==> src/rtl/sa_seq_ctrl.sv <==
// Sequencer for an N x N systolic array: weight load, skewed input stream,
// flush/drain of results, and WS/OS dataflow selection.
module sa_seq_ctrl #(
    parameter int N     = 4,
    parameter int CNT_W = 8,
    parameter int IDX_W = 2
) (
    input  logic             clk,
    input  logic             nrst,
    input  logic             start,
    input  logic             mode,
    input  logic [CNT_W-1:0] len,
    input  logic             abort,
    output logic             busy,
    output logic             done,
    output logic             preload,
    output logic             switch,
    output logic             w_en,
    output logic [IDX_W-1:0] w_row,
    output logic [N-1:0]     in_en,
    output logic [CNT_W:0]   in_idx,
    output logic             out_valid,
    output logic [IDX_W-1:0] out_idx
);

    localparam int CW = CNT_W + 1;
    localparam int EW = CNT_W + 2;

    typedef enum logic [2:0] {
        S_IDLE,
        S_WLOAD,
        S_STREAM,
        S_FLUSH,
        S_DRAIN,
        S_DONE
    } state_e;

    state_e           state_q, state_d;
    logic [CW-1:0]    cnt_q, cnt_d;
    logic [CNT_W-1:0] len_q, len_d;
    logic             switch_q, switch_d;

    logic [EW-1:0] cnt_x;
    logic [EW-1:0] stream_last;
    logic          phase_last;

    // Widened so the stream end compare cannot wrap for len = 2^CNT_W-1
    assign cnt_x       = EW'(cnt_q);
    assign stream_last = EW'(len_q) + EW'(N) - EW'(2);
    assign phase_last  = (cnt_x == EW'(N - 1));

    always_comb begin
        state_d  = state_q;
        cnt_d    = cnt_q + CW'(1);
        len_d    = len_q;
        switch_d = switch_q;
        unique case (state_q)
            S_IDLE: begin
                cnt_d = '0;
                if (start && (len != '0)) begin
                    switch_d = mode;
                    len_d    = len;
                    state_d  = mode ? S_STREAM : S_WLOAD;
                end
            end
            S_WLOAD: begin
                if (phase_last) begin
                    state_d = S_STREAM;
                    cnt_d   = '0;
                end
            end
            S_STREAM: begin
                if (cnt_x == stream_last) begin
                    state_d = switch_q ? S_DRAIN : S_FLUSH;
                    cnt_d   = '0;
                end
            end
            S_FLUSH, S_DRAIN: begin
                if (phase_last) begin
                    state_d = S_DONE;
                    cnt_d   = '0;
                end
            end
            S_DONE: begin
                state_d = S_IDLE;
                cnt_d   = '0;
            end
            default: begin
                state_d = S_IDLE;
                cnt_d   = '0;
            end
        endcase
        if (abort) begin
            state_d  = S_IDLE;
            cnt_d    = '0;
            len_d    = len_q;
            switch_d = switch_q;
        end
    end

    always_ff @(posedge clk or negedge nrst) begin
        if (!nrst) begin
            state_q  <= S_IDLE;
            cnt_q    <= '0;
            len_q    <= '0;
            switch_q <= 1'b0;
        end else begin
            state_q  <= state_d;
            cnt_q    <= cnt_d;
            len_q    <= len_d;
            switch_q <= switch_d;
        end
    end

    always_comb begin
        busy      = (state_q != S_IDLE);
        done      = (state_q == S_DONE);
        preload   = 1'b0;
        switch    = switch_q;
        w_en      = 1'b0;
        w_row     = '0;
        in_en     = '0;
        in_idx    = '0;
        out_valid = 1'b0;
        out_idx   = '0;
        unique case (state_q)
            S_WLOAD: begin
                w_en  = 1'b1;
                w_row = cnt_q[IDX_W-1:0];
            end
            S_STREAM: begin
                preload = 1'b1;
                in_idx  = cnt_q;
                // Row r sees vectors t = r .. r+len-1 (diagonal skew)
                for (int r = 0; r < N; r++) begin
                    in_en[r] = (cnt_x >= EW'(r)) &&
                               (cnt_x <= EW'(r) + EW'(len_q) - EW'(1));
                end
            end
            S_FLUSH: begin
                preload   = 1'b1;
                out_valid = 1'b1;
                out_idx   = cnt_q[IDX_W-1:0];
            end
            S_DRAIN: begin
                out_valid = 1'b1;
                out_idx   = cnt_q[IDX_W-1:0];
            end
            default: ;
        endcase
    end

endmodule

==> config.mk <==
export PLATFORM = asap7
export DESIGN_NAME = sa_seq_ctrl
export DESIGN_NICKNAME = d
export VERILOG_FILES = /design/src/rtl/sa_seq_ctrl.sv
export SDC_FILE = /design/constraint.sdc
export NUM_CORES = 1
export LEC_CHECK = 0
export ABC_AREA = 1
export BUFFER_PORTS_ARGS = -buffer_cell BUFx2_ASAP7_75t_R
export CAP_MARGIN = 10
export CORE_ASPECT_RATIO = 1.1
export CORE_MARGIN = 1
export CORE_UTILIZATION = 61
export CORNER = WC
export DETAILED_ROUTE_END_ITERATION = 16
export PLACE_DENSITY = 0.93
export SLEW_MARGIN = 30
export SYNTH_ARGS = -nofsm -noshare
export SYNTH_HDL_FRONTEND = slang
export SYNTH_SLANG_ARGS = --single-unit
export TNS_END_PERCENT = 5
==> constraint.sdc <==
# times in ps, capacitances in fF
create_clock -name clk -period 840 [get_ports clk]
set_input_delay 0 -clock clk [delete_from_list [all_inputs] [get_ports clk]]
set_output_delay 0 -clock clk [all_outputs]
set_load 1 [all_outputs]
# Word-level counts from Yosys, hierarchy flattened

Index checks and enable logic that the tools add are counted.

Register bits: 21
Latch bits: 0
Bits in writable memories: 0
Memory bits (read-only): 0
Output and inout port bits: 23
Logic and storage cells: 64
Memories kept: 0

$add $sub $neg: 10
Multipliers: 0
Div/mod/pow operators: 0
Order comparisons: 7
Eq/ne operators: 11
Shift operators: 0
Mux-type cells: 19
Bitwise logic cells: 1
Reduce and logical (&&, ||, !) cells: 12

Operator list:

| operator               | count |
|---|---|
| $le A9 B10 Y1          | 4 |
| $mux W9                | 4 |
| $sub A9 B1 Y10 const B | 3 |
| $add A2 B8 Y9 const A  | 2 |
| $ge A9 B2 Y1 const B   | 2 |
| $mux W3                | 6 |
| $pmux W9 S2            | 1 |
| $pmux W3 S4            | 1 |
| $eq A9 B10 Y1          | 1 |
| $sub A9 B2 Y10 const B | 1 |
| $add A1 B8 Y9 const A  | 1 |
| $add A8 B3 Y9 const B  | 1 |
| $add A9 B1 Y9 const B  | 1 |
| $eq A9 B2 Y1 const B   | 1 |
| $ge A9 B1 Y1 const B   | 1 |
| $ne A3 B3 Y1 const B   | 3 |
| $sub A8 B1 Y9 const B  | 1 |
| $reduce_bool A8 Y1     | 1 |
| $eq A3 B2 Y1 const B   | 2 |
| $eq A3 B3 Y1 const B   | 2 |
| $mux W2                | 3 |
| $logic_and A1 B1 Y1    | 4 |
| $mux W4                | 1 |
| $reduce_and A4 Y1      | 1 |
| other kinds (9)        | 12 |

# Logic depth before layout (Yosys ltp)

Gate-level depths: netlist of run 1.

Depth after elaboration: 6
Mapped depth: 14
Depth with buffers taken out: 13

# Least setup slack after synthesis of run 1

OpenSTA, ideal clock, no wires.

Path kind: register to register
Start point: register len_q[2]
End point: register cnt_q[1]
Library setup time: 35.8 ps
Arrival time: 473.7 ps
Required time: 804.2 ps
Setup slack: 330.6 ps
Stages on the path, launching flop included: 11
Path through: DFFASRHQNx1 -> BUFx12f -> NOR2x2 -> NAND3x1 -> XOR2x2 -> OAI21x1 -> NOR2x1 -> NAND2x1 -> OAI21x1 -> AOI21x1 -> AND3x2

Longest elaborated chain between the ends: 6

Ends and longest elaborated chain:

| element                  | line | text |
|---|---|---|
| start: declaration       | 40   | `logic [CNT_W-1:0] len_q, len_d;` |
| start signal: assignment | 110  | `len_q <= len_d;` |
| $add A8 B3 Y9            | 49   | `assign stream_last = EW'(len_q) + EW'(N) - EW'(2);` |
| $sub A9 B2 Y10           | 49   |  |
| $eq A9 B10 Y1            | 73   | `if (cnt_x == stream_last) begin` |
| $mux W9                  | 73   |  |
| $pmux W9 S2              | 57   | `unique case (state_q)` |
| $mux W9                  | 93   | `if (abort) begin` |
| named net cnt_d[1]       | 39   | `logic [CW-1:0] cnt_q, cnt_d;` |
| end signal: assignment   | 109  | `cnt_q <= cnt_d;` |
| end: declaration         | 39   |  |

The timed path passes the listed nets, and every way through them passes these cells.
A chain may end at the register's enable or synchronous reset.

# Final worst setup path of run 1

Start point: register len_q[1]
End point: output port in_en[0]

Longest elaborated chain between the ends: 3

Ends and longest elaborated chain:

| element          | line | text |
|---|---|---|
| $sub A8 B1 Y9    | 137  | `(cnt_x <= EW'(r) + EW'(len_q) - EW'(1));` |
| $le A9 B10 Y1    | 137  |  |
| $mux W4          | 126  | `unique case (state_q)` |
| end: declaration | 20   | `output logic [N-1:0] in_en,` |

Every way passes these cells.

==> metrics, run 1 <==
Buffers on Ports 35; Die X around 9.5 microns; routed length on M2 roughly 250 microns; post-layout total power roughly 200 uW; fraction of the mapped netlist area in adder cells under 10%; Max Cap Violations 0; main combinational cell family by area after synthesis simple AND/OR/NAND/NOR gates; slack of the critical path between 150 and 200 ps; simple-gate share of the synthesized area about two fifths; count of endpoints failing hold in the final timing report 0; number of cells produced by synthesis 327; most instantiated library cell after synthesis NAND2x1_ASAP7_75t_R; # diodes 0; wire length on M4 about 65 microns; Worst Setup Start Kind register; share of the yosys chip area belonging to registers around a fifth; worst relative slew slack between 40% and 50%; # resized after CTS 0; # IOs 36; Area Growth Syn to Fin 15.7%; TritonCTS sink count 21; area share of the leading cell type in the synthesized netlist between 20% and 30%; syn_area_per_cell approximately 0.11 sq um; share of the synthesized area in compound gates (AO/OA/AOI/OAI) a little under a quarter; maximum clock rate ~1.5 GHz; register bit total from synthesis 21; data arrival time of the critical path ~670 ps; Layout Skew a little under 8 ps; hpwl dp 618 microns; level count of the clock H-tree 1; async set-or-reset flop fraction in the synthesized netlist between 90% and 100%; Slew @ Worst Pin 189 ps; Routed wire per std cell roughly 1.7 microns; Worst IR Drop VDD roughly 1300 uV; count of placed standard cells in the final layout, fillers left out around 450; post-synthesis xor/xnor area fraction under 10%; Final Net Count 408; vias in the first global route between 2000 and 3000; netlist area before placement between 30 and 40 sq um; count of warnings emitted by yosys 1; Sw Ratio around 53%; post-placement worst setup slack 212 ps; effective utilization at floorplan a little over three fifths; Pre-Repair DR Iteration Count 4; die height 10.2 microns; final period utilization around four fifths; global routing usage summed across all routing layers roughly a tenth; total count of max-transition violations in the final report 0; drt first-iter violations 47; Max FO, Critical Path 11; Die Outline Area about 97 sq um; total overflow reported by the global router 0; number of placed instances with taps included 427; crit end category output pin; wire length of the first global-routing pass around 1300 microns; CTS Buf Count 3; average via count per standard cell 6.66; worst hold path type in -> async; gpl congestion ~0.56; core area between 50 and 60 sq um; CTS Root Buffer Type BUFx2_ASAP7_75t_R; time the final worst path needs with I/O delays and setup 666 ps; proportion of power drawn by the clock network around 5.3%; number of distinct library cells after synthesis 34; Worst EP required ~840 ps; maximum clock path buffer count 2; share of the core filled with cells in the final layout around 72%; Setup Total Neg Slack 0 ps; final design instance area without fill roughly 43 sq um; unrepaired setup endpoints after global routing no; clock slew at reported path FFs roughly 56 ps; ratio of cells with drive above 1 in the final layout between 30% and 40%; top post-synthesis cells by count NAND2x1_ASAP7_75t_R (47), INVx1_ASAP7_75t_R (38), NOR2x1_ASAP7_75t_R (32), OAI21x1_ASAP7_75t_R (30), DFFASRHQNx1_ASAP7_75t_R (21); total length of routed M3 wires about 450 microns; final setup fails 0; cell area reported after detailed placement between 40 and 50 sq um; PwrDens between 4000 and 5000 mW/mm^2; maximum number of pins on one net before global-route repair 22; relative contribution of combinational cells to total power slightly above 70%; TritonCTS clock tree built; internal power of the cells ~94 uW; leading area contributor after synthesis DFFASRHQNx1_ASAP7_75t_R; number of buffers inserted for hold repair after clock tree synthesis 23; number of antenna-violating nets in the routed design 0; Worst Hold Slack 6.27 ps; clock network latency to the later pin of the worst-skew pair roughly 70 ps; depth of the worst register-to-register path 13; portion of total power attributed to sequential cells approximately a quarter; floorplan row count 30; routed wire length 789 microns; most area-consuming cells after synthesis DFFASRHQNx1_ASAP7_75t_R (21%), NAND2x1_ASAP7_75t_R (11%), OAI21x1_ASAP7_75t_R (9.3%); run status completed; type of the worst setup path reg -> out; total vias in the final route a little over 3000; setup fix buffers added after clock tree synthesis 0; leakage dissipation a little under 500 nW; switching pwr 106 uW; most instantiated flip-flop cell in the synthesis netlist DFFASRHQNx1_ASAP7_75t_R; total DRC errors in the routed layout 0
[cell usage in the layout (no fill, tap or decap), types with 7 or more instances in the layout]
| cell type | n |
|---|---|
| OAI21x1_ASAP7_75t_R | 30 |
| AND3x2_ASAP7_75t_R | 7 |
| NAND3x1_ASAP7_75t_R | 8 |
| OA21x2_ASAP7_75t_R | 16 |
| AND3x1_ASAP7_75t_R | 18 |
| TIEHIx1_ASAP7_75t_R | 21 |
| XOR2x2_ASAP7_75t_R | 11 |
| DFFASRHQNx1_ASAP7_75t_R | 21 |
| AND2x2_ASAP7_75t_R | 13 |
| NAND2x1_ASAP7_75t_R | 47 |
| NOR2x1_ASAP7_75t_R | 32 |
| AO21x1_ASAP7_75t_R | 10 |
| INVx1_ASAP7_75t_R | 38 |
| AOI21x1_ASAP7_75t_R | 17 |
| BUFx2_ASAP7_75t_R | 62 |
[state kept, by name (all words and copies together) (netlist names)]
signal and cells:
cnt_q 9, len_q 8, state_q 3, switch 1
[final cells by class]
class | count | area [sq um]
multi-input combinational | 244 | 26.0
clock buffer | 4 | 0.292
sequential | 21 | 7.96
timing repair buffer | 60 | 4.49
fill | 293 | 16.5
tie | 21 | 0.919
tap | 60 | 1.75
inverter | 44 | 2.03
[worst max-delay path, stage by stage (launching register included)]
cell	delay (ps)
DFFASRHQNx1_ASAP7_75t_R	174
NAND2x1_ASAP7_75t_R	70
NOR2x2_ASAP7_75t_R	40
NAND2x2_ASAP7_75t_R	40
INVx2_ASAP7_75t_R	26
NAND2x2_ASAP7_75t_R	29
NAND2x1_ASAP7_75t_R	25
AOI21x1_ASAP7_75t_R	32
NOR2x1_ASAP7_75t_R	28
OAI21x1_ASAP7_75t_R	16
NOR2x1_ASAP7_75t_R	29
OAI21x1_ASAP7_75t_R	17
NAND2x1_ASAP7_75t_R	17
AOI21x1_ASAP7_75t_R	17
BUFx2_ASAP7_75t_R	33
[power groups by stage]
stage / Sequential [mW] / Clock [mW] / Combinational (mW)
floorplan: 0.0346 / 0 / 0.141
global placement: 0.0470 / 0 / 0.136
detailed placement: 0.0473 / 0 / 0.139
CTS: 0.0468 / 0.0106 / 0.142
global route: 0.0479 / 0.0112 / 0.149
finish: 0.0472 / 0.0107 / 0.143
[cell families after synthesis]
group,after synthesis
AND/OR/NAND/NOR,149
AO/OA/AOI/OAI,77
buffers and inverters,61
flip-flops,21
XOR/XNOR,13
adder cells (fa/ha/maj),5
other,1
[worst paths after layout]
check	slack, ps	endpoint	from
max in group asynchronous	791	len_q[2]	nrst
min in group clk	11	len_q[4]	len[4]
max reg2reg	184	state_q[0]	len_q[1]
max	174	in_en[0]	len_q[1]
min reg2reg	121	switch	switch
min	6	state_q[1]	nrst
[per-layer routing]
layer	up-vias	global-route usage, %	share of wire (%)
M1	1169	-	-
M2	1636	20.3	32
M3	193	25.2	57
M4	27	1.67	8.2
M5	0	3.26	3.4
M6	0	0	0
M7	-	0	0
No activity file was read; power rests on OpenSTA's default activity.
==> run 2: changes to the inputs <==
ABC_AREA = 0   (was 1)
CORE_UTILIZATION = 59   (was 61)
PLACE_DENSITY = 0.91   (was 0.93)
clock period = 630 ps   (was 840 ps; I/O delays follow)
==> metrics, run 2 <==
CP most frequent cell AO222x2_ASAP7_75t_R; most instantiated flip-flop cell in the synthesis netlist DFFASRHQNx1_ASAP7_75t_R; maximum clock path buffer count 2; Pre-Repair DR Iteration Count 2; leading area contributor after synthesis DFFASRHQNx1_ASAP7_75t_R; effective utilization at floorplan a little over 60%; top post-synthesis cells by count INVx1_ASAP7_75t_R (26), AO21x1_ASAP7_75t_R (24), BUFx2_ASAP7_75t_R (21), DFFASRHQNx1_ASAP7_75t_R (21); total DRC errors in the routed layout 0; wire length on M4 roughly 71 microns; Max FO, Critical Path 12; Worst Hold Slack 2.97 ps; crit end category output pin; async set-or-reset flop fraction in the synthesized netlist 100%; Critical-path top delay cell DFFASRHQNx1_ASAP7_75t_R; core area about 54 sq um; count of warnings emitted by yosys 1; floorplan row count 28; data arrival time of the critical path 619 ps; routed length on M2 248 microns; worst relative slew slack roughly two fifths; share of the yosys chip area belonging to registers 23.8%; PwrDens 5840 mW/mm^2; unrepaired setup endpoints after global routing no; share of the core filled with cells in the final layout between 70% and 80%; # IOs 36; register bit total from synthesis 21; CTS Root Buffer Type BUFx2_ASAP7_75t_R; number of cells produced by synthesis 279; most instantiated library cell after synthesis INVx1_ASAP7_75t_R; registers with the most flip-flops cnt_q (9), len_q (8), state_q (3); vias in the first global route ~2600; ratio of cells with drive above 1 in the final layout between 40% and 50%; die height slightly below 10 microns; time the final worst path needs with I/O delays and setup just over 600 ps; most frequent cells in the layout BUFx2_ASAP7_75t_R (71), INVx1_ASAP7_75t_R (26), AO21x1_ASAP7_75t_R (24); Slew @ Worst Pin roughly 190 ps; most flop-heavy register cnt_q; run status completed; routed wire length between 700 and 800 microns; Die Outline Area approximately 91 sq um; Final Net Count between 300 and 400; Worst path top cell family by delay compound AO/OA/AOI/OAI gates; number of buffer and inverter stages on the critical path 1; total overflow reported by the global router 0; post-placement worst setup slack slightly below 90 ps; Die X ~9.2 microns; hpwl dp 531 microns; type of the worst setup path reg -> out; most area-consuming cells after synthesis DFFASRHQNx1_ASAP7_75t_R (24%), XNOR2x2_ASAP7_75t_R (8.2%), AO21x1_ASAP7_75t_R (6.3%); drt first-iter violations 70; final period utilization 98.3%; CTS Buf Count 3; Setup Total Neg Slack 0 ps; Routed wire per std cell ~1.8 microns; slack of the critical path roughly 11 ps; gpl congestion between 0.5 and 0.6; wire length of the first global-routing pass 1140 microns; average via count per standard cell approximately 7.1; Worst Setup Start Kind register; global routing usage summed across all routing layers a little under a tenth; flip-flop count of the largest register after layout 9; cells along the critical path XNOR2x2, AND2x2, AO222x2, AO21x1, AO222x2, OA211x2, OA21x2, BUFx2; count of endpoints failing hold in the final timing report 0; number of distinct library cells after synthesis 37; total length of routed M3 wires around 380 microns; worst hold path type in -> reg; Max Cap Violations 0; total count of max-transition violations in the final report 0; total vias in the final route slightly below 3000; TritonCTS clock tree built; TritonCTS sink count 21; clock network latency to the later pin of the worst-skew pair 72 ps; delay of the slowest cell on the worst path between 150 and 200 ps; Area Growth Syn to Fin 18.9%; # diodes 0; netlist area before placement roughly 33 sq um; maximum number of pins on one net before global-route repair 22; Layout Skew ~9.6 ps; clock slew at reported path FFs approximately 60 ps; syn_area_per_cell 0.120 sq um; leakage dissipation 464 nW; Worst IR Drop VDD roughly 1800 uV; Buffers on Ports 35; final design instance area without fill between 30 and 40 sq um; level count of the clock H-tree 1; Worst EP required roughly 630 ps; final setup fails 0; maximum clock rate around 1.6 GHz; most frequent standard cell in the layout excluding fill and tap cells BUFx2_ASAP7_75t_R; # fillers 270; number of antenna-violating nets in the routed design 0; area share of the leading cell type in the synthesized netlist around a quarter; cell area reported after detailed placement 37.4 sq um
run 2: cell types whose count changed in the layout (fill, tap and decap cells not counted), moves of 9 or more:
cell and change:
AO21x1_ASAP7_75t_R +14, AOI21x1_ASAP7_75t_R -16, BUFx2_ASAP7_75t_R +9, INVx1_ASAP7_75t_R -12, NAND2x1_ASAP7_75t_R -29, NOR2x1_ASAP7_75t_R -14, OAI21x1_ASAP7_75t_R -21, XNOR2x2_ASAP7_75t_R +15
run 2: path summary, 6_finish.rpt:
check | from | slack, ps | depth (start not counted) | end
max in group asynchronous | nrst | 579 | 4 | len_q[3]
hold reg to reg | cnt_q[6] | 122 | 2 | cnt_q[7]
hold / removal | mode | 3 | 4 | switch
setup reg to reg | len_q[5] | 91 | 7 | state_q[0]
min in group asynchronous | nrst | 4 | 4 | cnt_q[0]
setup / recovery | len_q[0] | 11 | 8 | in_en[1]
run 2: what timing repair did:
item                                   4_1_cts  5_1_grt
hold buffers                                23        0
resized for setup                            0        1
endpoints found under the hold margin       41        0
setup endpoints to repair                    0        2
setup buffers                                0        2
run 2: worst register-to-register path, delay by kind of cell (launching register included):
family           cells  stage delay (ps)
AO/OA/AOI/OAI        5              224
AND/OR/NAND/NOR      2              191
flip-flops           1              103
run 2: layer usage:
| layer | vias to the layer above | global-route usage [%] | part of all wire [%] |
|---|---|---|---|
| M7 | - | 0 | 0 |
| M1 | 1099 | - | - |
| M2 | 1564 | 19.8 | 35 |
| M5 | 0 | 1.36 | 1.5 |
| M4 | 21 | 2.21 | 9.9 |
| M3 | 212 | 21.6 | 54 |
| M6 | 0 | 0 | 0 |
run 2: logic make-up after synthesis:
| group | Yosys count | share of synthesized area (%) |
|---|---|---|
| DFF | 21 | 23.8 |
| and+or+nand+nor | 110 | 30.7 |
| buffers and inverters | 51 | 9.39 |
| xor gates and xnor gates | 23 | 11.1 |
| adders and majority gates | 1 | 0.393 |
| other | 1 | 0.131 |
| AOI/OAI and AO/OA | 72 | 24.5 |
run 2: report_power, final:
part | switching, mW | internal, mW | total [mW]
combinational | 0.0788 | 0.0845 | 0.164
clock | 0.00956 | 0.00905 | 0.0186
sequential | 0.0135 | 0.0361 | 0.0497
total | 0.102 | 0.130 | 0.232
run 2: final cells by class:
class / instances / area [sq um] / area share (%)
Clock buffer: 4 / 0.423 / 1.07
Inverter: 26 / 1.14 / 2.87
Multi-Input combinational cell: 206 / 22.2 / 56.1
Sequential cell: 21 / 7.96 / 20.1
Tap cell: 56 / 1.63 / 4.11
Tie cell: 21 / 0.919 / 2.31
Timing Repair Buffer: 72 / 5.37 / 13.5
run 2: metrics by stage:
stage / instances / power [mW]
6_report: 406 / 0.232
5_1_grt: 406 / 0.240
4_1_cts: 404 / 0.226
3_5_place_dp: 377 / 0.207
3_3_place_gp: 375 / 0.204
2_1_floorplan: 299 / 0.193
==> run 3: changes to the inputs <==
CORE_UTILIZATION = 60   (was 59)
CTS_BUF_LIST = BUFx4_ASAP7_75t_R   (was default)
PLACE_DENSITY = 0.92   (was 0.91)
==> metrics, run 3 (synthesis gave the netlist of run 2 again) <==
registers with the most flip-flops cnt_q (9), len_q (8), state_q (3); hpwl dp approximately 530 microns; crit end category output pin; clock slew at reported path FFs around 36 ps; effective utilization at floorplan a little over three fifths; PwrDens a little under 6000 mW/mm^2; leakage dissipation 472 nW; r2r setup slk ~90 ps; TritonCTS sink count 21; maximum clock path buffer count 2; Die Outline Area 89.5 sq um; flip-flop count of the largest register after layout 9; most frequent cells in the layout BUFx2_ASAP7_75t_R (73), INVx1_ASAP7_75t_R (26), AO21x1_ASAP7_75t_R (24); unrepaired setup endpoints after global routing no; Worst Setup Start Kind register; data arrival time of the critical path between 600 and 700 ps; core area 53.5 sq um; share of the core filled with cells in the final layout 75.1%; most frequent standard cell in the layout excluding fill and tap cells BUFx2_ASAP7_75t_R; crit path launch len_q[1]; total DRC errors in the routed layout 0; wire length on M4 between 70 and 80 microns; Worst IR Drop VDD 1860 uV; total length of routed M3 wires approximately 400 microns; reg2reg start len_q[5]; cell area reported after detailed placement 37.4 sq um; routed wire length 714 microns; floorplan row count 28; TritonCTS clock tree built; Pre-Repair DR Iteration Count 4; run status completed; Buffers on Ports 35; count of endpoints failing hold in the final timing report 0; worst hold path type in -> async; type of the worst setup path reg -> out; Slew @ Worst Pin around 170 ps; Setup Total Neg Slack 0 ps; # IOs 36; clock network latency to the later pin of the worst-skew pair 75 ps; M3 global-route usage 23.0%; maximum clock rate about 1.6 GHz; drt first-iter violations 65; Area Growth Syn to Fin 20.4%; final period utilization 96.6%; total count of max-transition violations in the final report 0; final setup fails 0; wire length of the first global-routing pass roughly 1100 microns; routed length on M2 about 230 microns; final design instance area without fill between 40 and 50 sq um; die height 9.82 microns; Max FO, Critical Path 20; Final Net Count 370; total overflow reported by the global router 0; global-route layer with the greatest usage M3; level count of the clock H-tree 1; M2 capacity usage during global routing 20.0%; worst relative slew slack ~46%; post-placement worst setup slack 83.8 ps; average via count per standard cell ~6.9; most flop-heavy register cnt_q; Worst EP required ~630 ps; Max Cap Violations 0; Routed wire per std cell 1.73 microns; # diodes 0; vias in the first global route 2598; Layout Skew 5.03 ps; CTS Buf Count 3; Die X just over 9 microns; slack of the critical path 21.6 ps; M4 track demand over resource 2.43%; ratio of cells with drive above 1 in the final layout 43.5%; total vias in the final route 2863; number of antenna-violating nets in the routed design 0; gpl congestion approximately 0.55; maximum number of pins on one net before global-route repair 22; CTS Root Buffer Type BUFx4_ASAP7_75t_R; time the final worst path needs with I/O delays and setup 608 ps; global routing usage summed across all routing layers 9.85%
-- run 3: changes by cell type in the layout (fill, tap and decap cells not counted) --
cell | previous run | this run
BUFx6f_ASAP7_75t_R | 1 | 2
BUFx10_ASAP7_75t_R | 1 | 0
BUFx4_ASAP7_75t_R | 0 | 4
BUFx2_ASAP7_75t_R | 71 | 73
-- run 3: critical path, cell delays in order (launching register included) --
cell and delay, ps:
DFFASRHQNx1_ASAP7_75t_R 92, BUFx3_ASAP7_75t_R 66, XNOR2x2_ASAP7_75t_R 70, AND2x2_ASAP7_75t_R 31, AO222x2_ASAP7_75t_R 59, AO21x1_ASAP7_75t_R 32, AO222x2_ASAP7_75t_R 62, OA211x2_ASAP7_75t_R 54
OA21x2_ASAP7_75t_R 37, BUFx2_ASAP7_75t_R 29
-- run 3: repair_timing --
action | 4_1_cts | 5_1_grt
pin swaps | 0 | 0
resized for setup | 1 | 0
endpoints found under the setup margin | 1 | 1
setup buffers | 0 | 7
hold endpoints to repair | 32 | 0
hold buffers | 23 | 0
-- run 3: report_power, final --
group	switching, mW	internal, mW
Sequential	0.0112	0.0362
Combinational	0.0823	0.0883
Clock	0.00921	0.00894
Total	0.103	0.134
-- run 3: worst paths after layout --
check,endpoint,cells after the start
setup / recovery,in_en[1],9
hold / removal,cnt_q[6],4
setup reg to reg,state_q[0],7
hold reg to reg,cnt_q[7],2
max in group asynchronous,len_q[0],4
min in group clk,len_q[4],4
-- run 3: layer usage --
metal | up-vias | part of all wire, %
M7 | - | 0
M6 | 0 | 0
M5 | 0 | 1.5
M4 | 19 | 10
M3 | 180 | 56
M2 | 1554 | 32
M1 | 1110 | -
-- run 3: area by class of cell --
class                   count  area (sq um)
tie cells                  21         0.919
multi-input cells         206          22.2
fillers                   259          13.3
flip-flops and latches     21          7.96
well taps                  56          1.63
clock buffers               4         0.408
inverters                  26          1.14
repair buffers             78          5.88
-- run 3: stage by stage --
step	std cells	hold WS, ps	power [mW]
finish	412	6.26	0.237
global route	412	6.30	0.245
CTS	405	5.68	0.228
detailed placement	378	28.9	0.208
global placement	376	28.4	0.204
floorplan	299	-28.2	0.193
